--- src/rtl/t3d_abs_responder.sv ---
// T3D encoder emulator: receives a request byte over a half-duplex 8N1 link and replies with CF, SF, ABS0-2, CRC.
// Define T3D_ABS_RESP_MULTITURN_EN to also answer request 8'h8A with the multi-turn count.
module t3d_abs_responder #(
  parameter int unsigned ClkFrequency     = 32400000,
  parameter int unsigned Baud             = 2500000,
  parameter int unsigned TurnaroundCycles = 64
) (
  input  logic        clk,
  input  logic        rst_n,
  input  logic        rx,
  output logic        tx,
  output logic        tx_enable,
  input  logic [16:0] position_in,
  input  logic [7:0]  status_in,
  input  logic [23:0] turns_in,
  output logic        busy,
  output logic [15:0] req_count
);

  localparam int unsigned BIT_CYCLES = ClkFrequency / Baud;
  localparam int unsigned CNT_W      = 16;

  typedef enum logic [1:0] {S_IDLE, S_RX, S_TURN, S_TX} state_t;

  state_t             r_state, w_state_nxt;
  logic               r_rx_meta, r_rx_sync, r_rx_prev;
  logic [CNT_W-1:0]   r_cnt, w_cnt_nxt;
  logic [3:0]         r_bit, w_bit_nxt;
  logic [2:0]         r_byte, w_byte_nxt;
  logic [7:0]         r_shift, w_shift_nxt;
  logic               r_tx, w_tx_nxt, r_tx_en, w_tx_en_nxt, r_busy, w_busy_nxt;
  logic [15:0]        r_req_count, w_count_nxt;
  logic [7:0]         r_id, r_status, r_d2, r_d3, r_d4, w_cur_byte;
  logic               w_start, w_tick, w_stop_smp, w_match, w_accept, w_latch;

  assign w_start    = r_rx_prev & ~r_rx_sync;
  assign w_tick     = (r_cnt == '0);
  assign w_stop_smp = (r_state == S_RX) && w_tick && (r_bit == 4'd8);
  assign w_accept   = w_stop_smp && r_rx_sync && w_match;

`ifdef T3D_ABS_RESP_MULTITURN_EN
  assign w_match = (r_shift == 8'h02) || (r_shift == 8'h8A);
`else
  assign w_match = (r_shift == 8'h02);
  logic w_turns_unused;
  assign w_turns_unused = ^turns_in;
`endif

  // Reply byte currently on the wire; the last one is the XOR check byte
  always_comb begin
    case (r_byte)
      3'd0:    w_cur_byte = r_id;
      3'd1:    w_cur_byte = r_status;
      3'd2:    w_cur_byte = r_d2;
      3'd3:    w_cur_byte = r_d3;
      3'd4:    w_cur_byte = r_d4;
      default: w_cur_byte = r_id ^ r_status ^ r_d2 ^ r_d3 ^ r_d4;
    endcase
  end

  always_ff @(posedge clk or negedge rst_n) begin
    if (!rst_n) r_state <= S_IDLE;
    else        r_state <= w_state_nxt;
  end

  always_comb begin
    w_state_nxt = r_state;
    case (r_state)
      S_IDLE:  if (w_start) w_state_nxt = S_RX;
      S_RX:    if (w_stop_smp) w_state_nxt = w_accept ? S_TURN : S_IDLE;
      S_TURN:  if (w_tick) w_state_nxt = S_TX;
      S_TX:    if (w_tick && (r_bit == 4'd9) && (r_byte == 3'd5)) w_state_nxt = S_IDLE;
      default: w_state_nxt = S_IDLE;
    endcase
  end

  always_comb begin
    w_cnt_nxt   = r_cnt;
    w_bit_nxt   = r_bit;
    w_byte_nxt  = r_byte;
    w_shift_nxt = r_shift;
    w_tx_nxt    = r_tx;
    w_tx_en_nxt = r_tx_en;
    w_busy_nxt  = r_busy;
    w_count_nxt = r_req_count;
    w_latch     = 1'b0;
    case (r_state)
      S_IDLE: begin
        // first sample lands mid-way through data bit 0
        if (w_start) begin
          w_cnt_nxt = CNT_W'(BIT_CYCLES + BIT_CYCLES / 2 - 1);
          w_bit_nxt = '0;
        end
      end
      S_RX: begin
        if (w_tick) begin
          w_cnt_nxt = CNT_W'(BIT_CYCLES - 1);
          w_bit_nxt = r_bit + 4'd1;
          if (r_bit < 4'd8) begin
            w_shift_nxt = {r_rx_sync, r_shift[7:1]};
          end else if (w_accept) begin
            w_latch     = 1'b1;
            w_busy_nxt  = 1'b1;
            w_count_nxt = r_req_count + 16'd1;
            w_cnt_nxt   = CNT_W'(TurnaroundCycles - 1);
          end
        end else begin
          w_cnt_nxt = r_cnt - CNT_W'(1);
        end
      end
      S_TURN: begin
        if (w_tick) begin
          w_tx_nxt   = 1'b0;
          w_cnt_nxt  = CNT_W'(BIT_CYCLES - 1);
          w_bit_nxt  = '0;
          w_byte_nxt = '0;
        end else begin
          w_cnt_nxt = r_cnt - CNT_W'(1);
          if (r_cnt == CNT_W'(1)) w_tx_en_nxt = 1'b1;
        end
      end
      S_TX: begin
        if (w_tick) begin
          w_cnt_nxt = CNT_W'(BIT_CYCLES - 1);
          if (r_bit == 4'd9) begin
            if (r_byte == 3'd5) begin
              w_tx_nxt    = 1'b1;
              w_tx_en_nxt = 1'b0;
              w_busy_nxt  = 1'b0;
            end else begin
              w_byte_nxt = r_byte + 3'd1;
              w_bit_nxt  = '0;
              w_tx_nxt   = 1'b0;
            end
          end else begin
            w_bit_nxt = r_bit + 4'd1;
            w_tx_nxt  = (r_bit == 4'd8) ? 1'b1 : w_cur_byte[r_bit[2:0]];
          end
        end else begin
          w_cnt_nxt = r_cnt - CNT_W'(1);
        end
      end
      default: ;
    endcase
  end

  always_ff @(posedge clk or negedge rst_n) begin
    if (!rst_n) begin
      r_rx_meta   <= 1'b1;
      r_rx_sync   <= 1'b1;
      r_rx_prev   <= 1'b1;
      r_cnt       <= '0;
      r_bit       <= '0;
      r_byte      <= '0;
      r_shift     <= '0;
      r_tx        <= 1'b1;
      r_tx_en     <= 1'b0;
      r_busy      <= 1'b0;
      r_req_count <= '0;
    end else begin
      r_rx_meta   <= rx;
      r_rx_sync   <= r_rx_meta;
      r_rx_prev   <= r_rx_sync;
      r_cnt       <= w_cnt_nxt;
      r_bit       <= w_bit_nxt;
      r_byte      <= w_byte_nxt;
      r_shift     <= w_shift_nxt;
      r_tx        <= w_tx_nxt;
      r_tx_en     <= w_tx_en_nxt;
      r_busy      <= w_busy_nxt;
      r_req_count <= w_count_nxt;
    end
  end

  // Snapshot of the reply payload taken on the accepting stop-bit sample
  always_ff @(posedge clk or negedge rst_n) begin
    if (!rst_n) begin
      r_id     <= '0;
      r_status <= '0;
      r_d2     <= '0;
      r_d3     <= '0;
      r_d4     <= '0;
    end else if (w_latch) begin
      r_id     <= r_shift;
      r_status <= status_in;
`ifdef T3D_ABS_RESP_MULTITURN_EN
      if (r_shift == 8'h8A) begin
        r_d2 <= turns_in[7:0];
        r_d3 <= turns_in[15:8];
        r_d4 <= turns_in[23:16];
      end else begin
        r_d2 <= position_in[7:0];
        r_d3 <= position_in[15:8];
        r_d4 <= {7'b0, position_in[16]};
      end
`else
      r_d2     <= position_in[7:0];
      r_d3     <= position_in[15:8];
      r_d4     <= {7'b0, position_in[16]};
`endif
    end
  end

  assign tx        = r_tx;
  assign tx_enable = r_tx_en;
  assign busy      = r_busy;
  assign req_count = r_req_count;

endmodule
--- config.mk ---
export PLATFORM = ihp-sg13g2
export DESIGN_NAME = t3d_abs_responder
export DESIGN_NICKNAME = d
export VERILOG_FILES = /design/src/rtl/t3d_abs_responder.sv
export SDC_FILE = /design/constraint.sdc
export NUM_CORES = 1
export LEC_CHECK = 0
export BUFFER_PORTS_ARGS = -buffer_cell sg13g2_buf_2
export CAP_MARGIN = 40
export CORE_MARGIN = 24
export CORE_UTILIZATION = 23
export CTS_CLUSTER_SIZE = 5
export DETAILED_ROUTE_END_ITERATION = 8
export SETUP_SLACK_MARGIN = 0.4
export SLEW_MARGIN = 25
export SYNTH_ARGS = -nofsm -noshare
export SYNTH_HDL_FRONTEND = slang
export SYNTH_SLANG_ARGS = --single-unit
--- constraint.sdc ---
create_clock -name clk -period 1.4 [get_ports clk]
set_input_delay 0.21 -clock clk [delete_from_list [all_inputs] [get_ports clk]]
set_output_delay 0.21 -clock clk [all_outputs]
set_load 0.05 [all_outputs]
### Word-level counts from Yosys, hierarchy flattened

Cells that the tools add are included.

* bits in registers: 88
* latch bits: 0
* memory bits (writable): 0
* memory bits (read-only): 0
* output and inout port bits: 19
* logic and storage cells: 123
* memories: 0

* $add $sub $neg: 4
* $mul: 0
* div/mod/pow operators: 0
* magnitude comparators: 2
* eq/ne operators: 26
* shifts and indexed selects: 0
* multiplexer cells: 47
* bitwise logic cells: 7
* reductions and logical operators: 20

Operators with widths (number)
* 16-bit 2-to-1 mux: 3
* 16-bit case mux with 3 select lines: 1
* 8-bit case mux with 5 select lines: 1
* 2-bit != test, second input constant: 13
* 4-bit 2-to-1 mux: 6
* 8-bit bitwise XOR: 3
* 1-bit 2-to-1 mux: 18
* 16-bit by 1-bit adder with 16-bit output, second input constant: 1
* 16-bit by 1-bit equality test with 1-bit output, second input constant: 1
* 16-bit logical NOT: 1
* 4-bit case mux with 4 select lines: 1
* 16-bit by 1-bit subtractor with 16-bit output, second input constant: 1
* 3-bit 2-to-1 mux: 4
* 6-bit 2-to-1 mux: 2
* 2-bit 2-to-1 mux: 5
* 5-bit AND reduction: 2
* 4-bit equality test, second input constant: 2
* 8-bit by 2-bit equality test with 1-bit output, second input constant: 1
* 2-bit case mux with 4 select lines: 1
* 4-bit AND reduction: 2
* 8-bit by 1-bit bitwise XOR with 8-bit output: 1
* 7-bit AND reduction: 1
* 3-bit by 2-bit equality test with 1-bit output, second input constant: 2
* 3-bit equality test, second input constant: 2
* other kinds (20): 31

### Logic depth before layout (Yosys ltp)

Gate-level depths: netlist of run 1.

* depth in word-level cells: 11
* depth in mapped cells: 10
* depth with buffers taken out: 7

### Least setup slack after synthesis of run 1

Ideal clock, no wire load.

* path type: reg-to-reg
* from: register r_req_count[0] (netlist: req_count[0])
* to: register r_req_count[15] (netlist: req_count[15])
* setup time: 0.129 ns
* arrival: 1.380 ns
* data required time: 1.271 ns
* setup slack: -0.109 ns
* cell stages (with the launch flop): 8
* cell sequence: dfrbpq_1 -> and4_1 -> nand3_1 -> nor3_1 -> nand4_1 -> nor3_2 -> nand4_1 -> xnor2_1

* longest elaborated chain between the ends: 1

Ends and longest elaborated chain
* start: declaration: RTL line 32 `logic [15:0] r_req_count, w_count_nxt;`
* start signal: assignment: RTL line 171 `r_req_count <= w_count_nxt;`
* 16-bit by 1-bit adder with 16-bit output: RTL line 104 `w_count_nxt = r_req_count + 16'd1;`

No other way between the ends.
A chain may end at the register's enable or synchronous reset.

### Worst setup path in the final report of run 1

* from: register r_cnt[8]
* to: register r_req_count[6] (netlist: req_count[6])

* longest elaborated chain between the ends: 6

Ends and longest elaborated chain
* start: declaration: RTL line 27 `logic [CNT_W-1:0] r_cnt, w_cnt_nxt;`
* start signal: assignment: RTL line 164 `r_cnt <= w_cnt_nxt;`
* 16-bit logical NOT (*): RTL line 37 `assign w_tick = (r_cnt == '0);`
* 1-bit logical AND (2 in a row): RTL line 38 `assign w_stop_smp = (r_state == S_RX) && w_tick && (r_bit == 4'd8);`
* 1-bit logical AND (2 in a row): RTL line 39 `assign w_accept = w_stop_smp && r_rx_sync && w_match;`
* 4-bit AND reduction (no source line) (*)

Every way passes the cells marked *; elsewhere a longest branch is shown, timed or not.

==> results.toml, run 1 <==
[finish]
design_area_um2 = 10500
fin_cells = 591
postLayoutCoreUtil_pct = 30.9
multi_input_area_um2 = 3550
area_growth_pct = 30.0
drive_above_1_share_pct = 24.4
fill_cells = 2205
fin_nets = 630
antenna_cells = 0
layout.area.seq_um2 = 4330

[grt]
grt_antenna_before_repair = 0
grt_first_pass_wirelength_um = 24300
grt_pass1_vias = 3737
grt_overflow = 0
grtUsageTotal_pct = 3.86
grt_max_degree = 17

[setup_path]
arrival_ns = 1.62
worstReg2RegEnd = "req_count[6]"
cp-start-kind = "flip-flop"
end_kind = "flip-flop"
cp_max_fo = 6
r2r_start = "r_cnt[8]"
worstSetupPathType = "flip-flop to flip-flop"
reg2reg_depth = 8
rrSetupSlack_ns = -0.04
crit_required_ns = 1.58

[sta]
fmax_mhz = 692
tns_ns = -0.647
tightest_slew_ns = 0.230
slew_violations = 0
slew_headroom_pct = 90.8
rsz0062_at_grt = "true"
min_period_ns = 1.44
drv_fanout = 1
final_hold_viol_count = 0
setup_slack_ns = -0.0445
setup_violations = 35
fin_skew_ns = 0.00436
finalCritPeriodShare_pct = 103

[synthesis]
synth_common_cells = "88 x dfrbpq_1, 39 x o21ai_1, 34 x mux2_1"
synth_area_leaders = "dfrbpq_1 53%, mux2_1 7.6%, xnor2_1 4.7%"
ys_seq_area_share_pct = 53.4
synth_cell_types = 35
synth_top_area_cell = "dfrbpq_1"
synth_ff_type = "dfrbpq_1"
synth_top_area_share_pct = 53.4
ys_seq_elements = 88
avgSynthCellArea_um2 = 18.6
synth_warnings = 1
yosysMostFrequentCell = "dfrbpq_1"
synth_cells = 433
synth_nets = 485
synth.cell_area_um2 = 8070

[floorplan]
start_util_pct = 23.8
rows = 48
die_w_um = 235
tap-cell-count = 0
die_h_um = 235
coreArea_um2 = 34000
dieArea_um2 = 55400
io-pin-count = 71

[detailed_routing]
dr.first_iter.drc_count = 123
drt-pass1-iter-count = 4
wire_per_inst_um = 26.1
ant_nets = 0
wl_um = 15400
num_vias = 3518
routed_via_density = 5.95
drc = 0

[worst_hold_path]
whs_endpoint = "r_rx_meta"
hp-start = "rx"
min_path_type = "input pin to flip-flop"
holdPathStages = 2

[run_status]
status = "finished with violations"
violations = "fanout limit, setup timing"

[clock_network]
clock_latency_ns = 0.30
cts.sinks = 88
numCtsBuffers = 17
cts_buffer_depth = 2
htree_levels = 4
cts_tree = "built"
path_clk_slew_ns = 0.03
cts_hold_buffers = 0
root_buffer = "buf_8"

[power_and_ir_drop]
power.density_nw_per_um2 = 681
ir_drop_mv = 25.0
p_leak_nw = 1540

[placed_design]
io_buffers = 46
dpl.hpwl_um = 11600
routabilityCongestion = 0.506
dpl_cell_area_um2 = 9030
placed_cells = 537

[run]
maxCapViolations = 0
state kept, by name (all words and copies together) (netlist names), 2 cells and up:
| signal | cells |
|---|---|
| r_bit | 4 |
| r_byte | 3 |
| r_cnt | 16 |
| r_d2 | 8 |
| r_d3 | 8 |
| r_id | 8 |
| r_shift | 8 |
| r_state | 2 |
| r_status | 8 |
| req_count | 16 |
where the power goes:
part	total (mW)	switching, mW	internal [mW]
clock network	2.60	0.815	1.78
logic	0.685	0.343	0.342
registers	3.86	0.134	3.73
total	7.14	1.29	5.85
per-layer routing:
| metal | GRT usage (%) | share of wire [%] | routed length, µm |
|---|---|---|---|
| Metal2 | 8.94 | 52 | 8050 |
| Metal3 | 6.72 | 47 | 7240 |
| Metal4 | 0 | 0.87 | 134 |
| Metal5 | 0 | 0 | 0 |
worst max path at each step:
| stage | start | end | slack [ns] | cells after the start |
|---|---|---|---|---|
| floorplan | r_cnt[9] | req_count[15] | -0.04 | 8 |
| global placement | r_cnt[9] | req_count[15] | -0.05 | 7 |
| detailed placement | r_cnt[10] | req_count[15] | -0.06 | 7 |
| CTS | r_cnt[9] | req_count[13] | -0.02 | 9 |
| global route | r_cnt[8] | req_count[6] | -0.14 | 8 |
| finish | r_cnt[8] | req_count[6] | -0.04 | 8 |
metrics by stage:
stage                     worst slack, ns  hold slack, ns  total power [mW]
after floorplan                   -0.0420           0.184              4.25
after global routing               -0.142          0.0227              7.40
after detailed placement          -0.0630           0.186              4.49
after global placement            -0.0533           0.184              4.48
after CTS                         -0.0194          0.0298              7.14
final                             -0.0445          0.0378              7.14
final cells by class:
class	count	area share, %
Clock inverter	8	0.415
Inverter	22	1.26
Timing Repair Buffer	151	15.7
Multi-Input combinational cell	298	33.8
Clock buffer	24	7.62
Sequential cell	88	41.3
placed cells by master, fill, tap and decap left out, types with 9 or more instances in the layout:
cell,instances
nand4_1,10
dfrbpq_1,78
xnor2_1,26
a21oi_1,12
nand3_1,20
buf_1,72
xor2_1,15
nor2_1,22
inv_1,29
o21ai_1,39
nand2_2,9
a21o_1,10
buf_2,60
dfrbpq_2,10
buf_8,15
nand2_1,17
and2_1,10
buf_16,20
mux2_1,34
worst max-delay path: stages (launching register included):
cell,delay [ns]
dfrbpq_2,0.18
nor4_2,0.16
nand4_1,0.20
nor2_2,0.16
nand4_1,0.16
buf_4,0.16
nor2b_2,0.09
nand3_1,0.10
xnor2_1,0.10
kinds of logic after synthesis:
kind of cell | synth area share [%]
multiplexers | 9.06
buffers and inverters | 4.29
AND/OR/NAND/NOR | 15.7
XOR/XNOR | 7.37
AO/OA/AOI/OAI | 10.2
flip-flops | 53.4
repair_timing:
| action | CTS | global route |
|---|---|---|
| gates cloned | 0 | 0 |
| hold endpoints to repair | 0 | 0 |
| gates resized for setup | 40 | 35 |
| setup buffers | 9 | 13 |
| endpoints found under the setup margin | 85 | 89 |
| pin swaps | 16 | 34 |
Note: power is estimated with default switching activity, not from simulation.
==> inputs of run 2 (changes only) <==
--- a/config.mk
+++ b/config.mk
@@ -11,6 +11,7 @@
 export CORE_UTILIZATION = 23
 export CTS_CLUSTER_SIZE = 5
 export DETAILED_ROUTE_END_ITERATION = 8
+export MAX_ROUTING_LAYER = Metal4
 export SETUP_SLACK_MARGIN = 0.4
 export SLEW_MARGIN = 25
 export SYNTH_ARGS = -nofsm -noshare
==> results.toml, run 2 (same netlist as run 1, synthesis figures left out) <==
[run_status]
status = "finished with violations"
violations = "fanout limit, setup timing"

[worst_hold_path]
holdPathStages = 2
min_path_type = "input pin to flip-flop"

[clock_network]
root_buffer = "buf_8"
clock_latency_ns = 0.30
cts.sinks = 88
path_clk_slew_ns = 0.03
htree_levels = 4
numCtsBuffers = 17
cts_hold_buffers = 0
cts_tree = "built"
cts_buffer_depth = 2

[finish]
design_area_um2 = 10400
area_growth_pct = 29.2
layout_common_cells = "78 x dfrbpq_1, 74 x buf_1, 60 x buf_2"
layout_commonest_cell = "dfrbpq_1"
drive_above_1_share_pct = 23.4
fin_nets = 628
fill_cells = 2213
antenna_cells = 0
postLayoutCoreUtil_pct = 30.7

[sta]
fmax_mhz = 686
final_hold_viol_count = 0
rsz0062_at_grt = "true"
fin_hold_ws_ns = 0.0390
tightest_slew_ns = 0.232
drv_fanout = 1
slew_violations = 0
tns_ns = -0.743
fin_skew_ns = 0.00584
setup_violations = 36
slew_headroom_pct = 90.7
setup_slack_ns = -0.0571
min_period_ns = 1.46
finalCritPeriodShare_pct = 104

[detailed_routing]
wl_metal4_um = 112
drt-pass1-iter-count = 4
num_vias = 3488
wire_per_inst_um = 26.3
drc = 0
wl_um = 15500
wl_metal2_um = 8100
routed_via_density = 5.92
ant_nets = 0
dr.first_iter.drc_count = 126
dr_wl_metal3_um = 7270

[grt]
grtUsageTotal_pct = 5.34
grt_pass1_vias = 3761
grt_max_degree = 17
grt_antenna_before_repair = 0
grt_overflow = 0
grt_first_pass_wirelength_um = 24300

[power_and_ir_drop]
intPower_mw = 5.84
p_clk_share_pct = 36.4
power.density_nw_per_um2 = 684
p_sw_share_pct = 18.1
p_leak_nw = 1540
p_sw_mw = 1.29
sequentialPowerShare_pct = 54.1
ir_drop_mv = 24.9
combPwrFrac_pct = 9.5

[setup_path]
end_kind = "flip-flop"
reg2reg_depth = 9
cp_max_fo = 6
worstSetupPathType = "flip-flop to flip-flop"
cp-start-kind = "flip-flop"
arrival_ns = 1.64
crit_required_ns = 1.58

[placed_design]
dp_slack_ns = -0.0630
io_buffers = 46
routabilityCongestion = 0.609
dpl_cell_area_um2 = 9030
dpl.hpwl_um = 11600

[floorplan]
dieArea_um2 = 55400
rows = 48
tap-cell-count = 0
die_w_um = 235
io-pin-count = 71
start_util_pct = 23.8
coreArea_um2 = 34000
die_h_um = 235

[run]
maxCapViolations = 0
==> run 2: worst paths after layout <==
path / startpoint / end / slack (ns)
max in group asynchronous: rst_n / r_d3[0] / 0.81
worst min-delay path: rx / r_rx_meta / 0.04
worst min register to register: r_rx_meta / r_rx_sync / 0.19
worst max-delay path: r_cnt[9] / r_bit[2] / -0.06
worst max register to register: r_cnt[9] / r_bit[2] / -0.06
min in group asynchronous: rst_n / r_id[4] / 0.18
==> run 2: final cells by class <==
type                            count  area [µm²]  share of cell area (%)
Inverter                           22         125                    1.20
Multi-Input combinational cell    298        3540                    33.9
Clock inverter                      8        43.5                   0.418
Clock buffer                       24         800                    7.67
Timing Repair Buffer              149        1590                    15.3
Sequential cell                    88        4330                    41.5
==> run 2: critical path: stages, from the launching register on <==
cell,delay (ns)
dfrbpq_2,0.18
nor4_2,0.16
nand4_1,0.20
buf_1,0.11
buf_2,0.08
o21ai_1,0.12
and3_2,0.23
nand3_1,0.09
o21ai_1,0.05
a21o_1,0.12
==> run 2: repair_timing <==
action | 4_1_cts | 5_1_grt
resized for setup | 40 | 24
setup buffers | 9 | 11
pin swaps | 16 | 20
setup endpoints to repair | 85 | 89
==> run 2: through the flow <==
stage | total power, mW | instances
finish | 7.14 | 589
global route | 7.39 | 589
CTS | 7.14 | 578
detailed placement | 4.49 | 537
global placement | 4.48 | 537
floorplan | 4.25 | 433
==> run 2: power groups by stage <==
stage                     registers (mW)  logic (mW)  clock network (mW)
after global placement              3.87       0.607                   0
after detailed placement            3.88       0.615                   0
final                               3.86       0.678                2.60
after CTS                           3.85       0.645                2.65
after floorplan                     3.87       0.379                   0
after global routing                3.88       0.760                2.75
==> run 2: layer usage <==
layer   part of all wire [%]  global-route usage [%]
Metal5                     0                       -
Metal4                  0.72                       0
Metal3                    47                    6.58
Metal2                    52                    9.12
==> inputs of run 3 (changes only) <==
--- a/config.mk
+++ b/config.mk
@@ -5,6 +5,7 @@
 export SDC_FILE = /design/constraint.sdc
 export NUM_CORES = 1
 export LEC_CHECK = 0
+export ABC_AREA = 1
 export BUFFER_PORTS_ARGS = -buffer_cell sg13g2_buf_2
 export CAP_MARGIN = 40
 export CORE_MARGIN = 24
==> results.toml, run 3 <==
[sta]
final_hold_viol_count = 0
fin_skew_ns = 0.00407
rsz0062_at_grt = "true"
slew_headroom_pct = 90.2
fmax_mhz = 700
setup_violations = 4
finalCritPeriodShare_pct = 102
tightest_slew_ns = 0.245
setup_slack_ns = -0.0291
slew_violations = 0
drv_fanout = 1
min_period_ns = 1.43

[clock_network]
numCtsBuffers = 17
cts_buffer_depth = 2
root_buffer = "buf_8"
cts_tree = "built"
path_clk_slew_ns = 0.03
clock_latency_ns = 0.30
htree_levels = 4
cts.sinks = 88

[setup_path]
crit_buf_inv = 12
cp-start-kind = "flip-flop"
crit_family = "buffers and inverters"
slowest_delay_ns = 0.18
worstPathCellList = "nor2_2 > buf_1 > buf_1 > buf_1 > buf_1 > buf_1 > buf_2 > buf_2 > buf_2 > buf_2 > buf_2 > buf_2 > buf_8 > nand2_2 > nand2_1 > a21o_1 > o21ai_1"
cp_max_fo = 2
arrival_ns = 1.60
crit_path_top_delay_cell = "dfrbpq_2"
end_kind = "flip-flop"
cpMostUsedCell = "buf_2"
worstSetupPathType = "flip-flop to flip-flop"
crit_required_ns = 1.57

[floorplan]
start_util_pct = 23.8
tap-cell-count = 0
io-pin-count = 71
rows = 49
die_w_um = 239
coreArea_um2 = 35400
die_h_um = 239
dieArea_um2 = 57200

[placed_design]
dpl.hpwl_um = 12500
io_buffers = 46
dpl_cell_area_um2 = 9290
routabilityCongestion = 0.595
dp_slack_ns = -0.00888

[synthesis]
ys_seq_area_share_pct = 51.3
synth_top_area_cell = "dfrbpq_1"
synth_cells = 536
synth_area_leaders = "dfrbpq_1 51%, nand2_1 9.0%, xnor2_1 5.5%"
synth_common_cells = "104 x nand2_1, 88 x dfrbpq_1, 69 x inv_1, 49 x o21ai_1, 41 x nor2_1"
synth_warnings = 1
avgSynthCellArea_um2 = 15.7
yosysMostFrequentCell = "nand2_1"
synth_cell_types = 29
ys_seq_elements = 88
synth_nets = 588
synth_top_area_share_pct = 51.3
synth.cell_area_um2 = 8400
synth_ff_type = "dfrbpq_1"

[finish]
layout_commonest_cell = "buf_1"
area_growth_pct = 37.1
antenna_cells = 0
design_area_um2 = 11500
drive_above_1_share_pct = 31.9
layout_common_cells = "92 x buf_1, 78 x dfrbpq_1, 68 x buf_2"
fin_nets = 776
fill_cells = 2266

[worst_hold_path]
min_path_type = "input pin to flip-flop"

[detailed_routing]
dr.first_iter.drc_count = 183
routed_via_density = 5.52
drt-pass1-iter-count = 6
wl_um = 17600
wire_per_inst_um = 23.9
ant_nets = 0
num_vias = 4068
drc = 0

[power_and_ir_drop]
p_leak_nw = 1580
totalPowerFinal_mw = 7.98
power.density_nw_per_um2 = 693
ir_drop_mv = 13.3

[grt]
grt_first_pass_wirelength_um = 26900
grt_antenna_before_repair = 0
grt_overflow = 0
grt_max_degree = 17
grt_pass1_vias = 4105
grtUsageTotal_pct = 5.57

[run_status]
status = "finished with violations"
violations = "fanout limit, setup timing"

[run]
maxCapViolations = 0
-- run 3: area by class of cell --
cell class                      count  area, µm²  area share, %
Clock buffer                       24        800           6.94
Clock inverter                      8       43.5          0.378
Sequential cell                    88       4330           37.6
Timing Repair Buffer              181       2020           17.5
Multi-Input combinational cell    364       3880           33.6
Inverter                           72        454           3.94
-- run 3: what timing repair did --
| item | in CTS | in global routing |
|---|---|---|
| hold buffers | 0 | 0 |
| endpoints found under the setup margin | 82 | 85 |
| pin swaps | 30 | 46 |
| setup buffers | 54 | 26 |
| gates resized for setup | 64 | 73 |
| cloned | 0 | 0 |
-- run 3: worst paths after layout --
kind | end | startpoint | cells past startpoint | slack, ns
worst max-delay path | r_cnt[3] | r_cnt[0] | 17 | -0.03
worst min register to register | r_rx_sync | r_rx_meta | 0 | 0.19
min in group asynchronous | req_count[0] | rst_n | 2 | 0.27
worst min-delay path | r_rx_meta | rx | 2 | 0.03
worst max register to register | r_cnt[3] | r_cnt[0] | 17 | -0.03
max in group asynchronous | r_d3[0] | rst_n | 4 | 0.74
-- run 3: routing by layer --
metal | vias up | part of all wire [%] | wire length (µm) | GRT usage, %
Metal2 | 1791 | 55 | 9730 | 10.0
Metal5 | - | 0 | 0 | -
Metal4 | 0 | 2.5 | 433 | 0.0827
Metal1 | 2194 | - | - | -
Metal3 | 83 | 42 | 7470 | 6.39
-- run 3: cell families after synthesis --
group	after synthesis	share of synthesized area [%]
simple gates	228	22.3
flops	88	51.3
buf+inv	84	6.82
compound gates	76	8.40
xor+xnor	41	7.08
mux	19	4.10
-- run 3: where the power goes --
group | internal [mW] | switching, mW | total, mW
Sequential | 3.75 | 0.158 | 3.91
Combinational | 0.655 | 0.798 | 1.45
Clock | 1.78 | 0.832 | 2.62
-- run 3: metrics by stage --
stage / TNS (ns) / cells / utilization (%) / hold slack (ns)
after floorplan: -0.0806 / 536 / - / 0.184
after CTS: 0 / 711 / 31.1 / 0.0153
after detailed placement: -0.0107 / 625 / 26.3 / 0.186
final: -0.0411 / 737 / 32.6 / 0.0259
after global routing: -3.43 / 737 / 32.6 / 0.0103
after global placement: 0 / 623 / 26.2 / 0.187
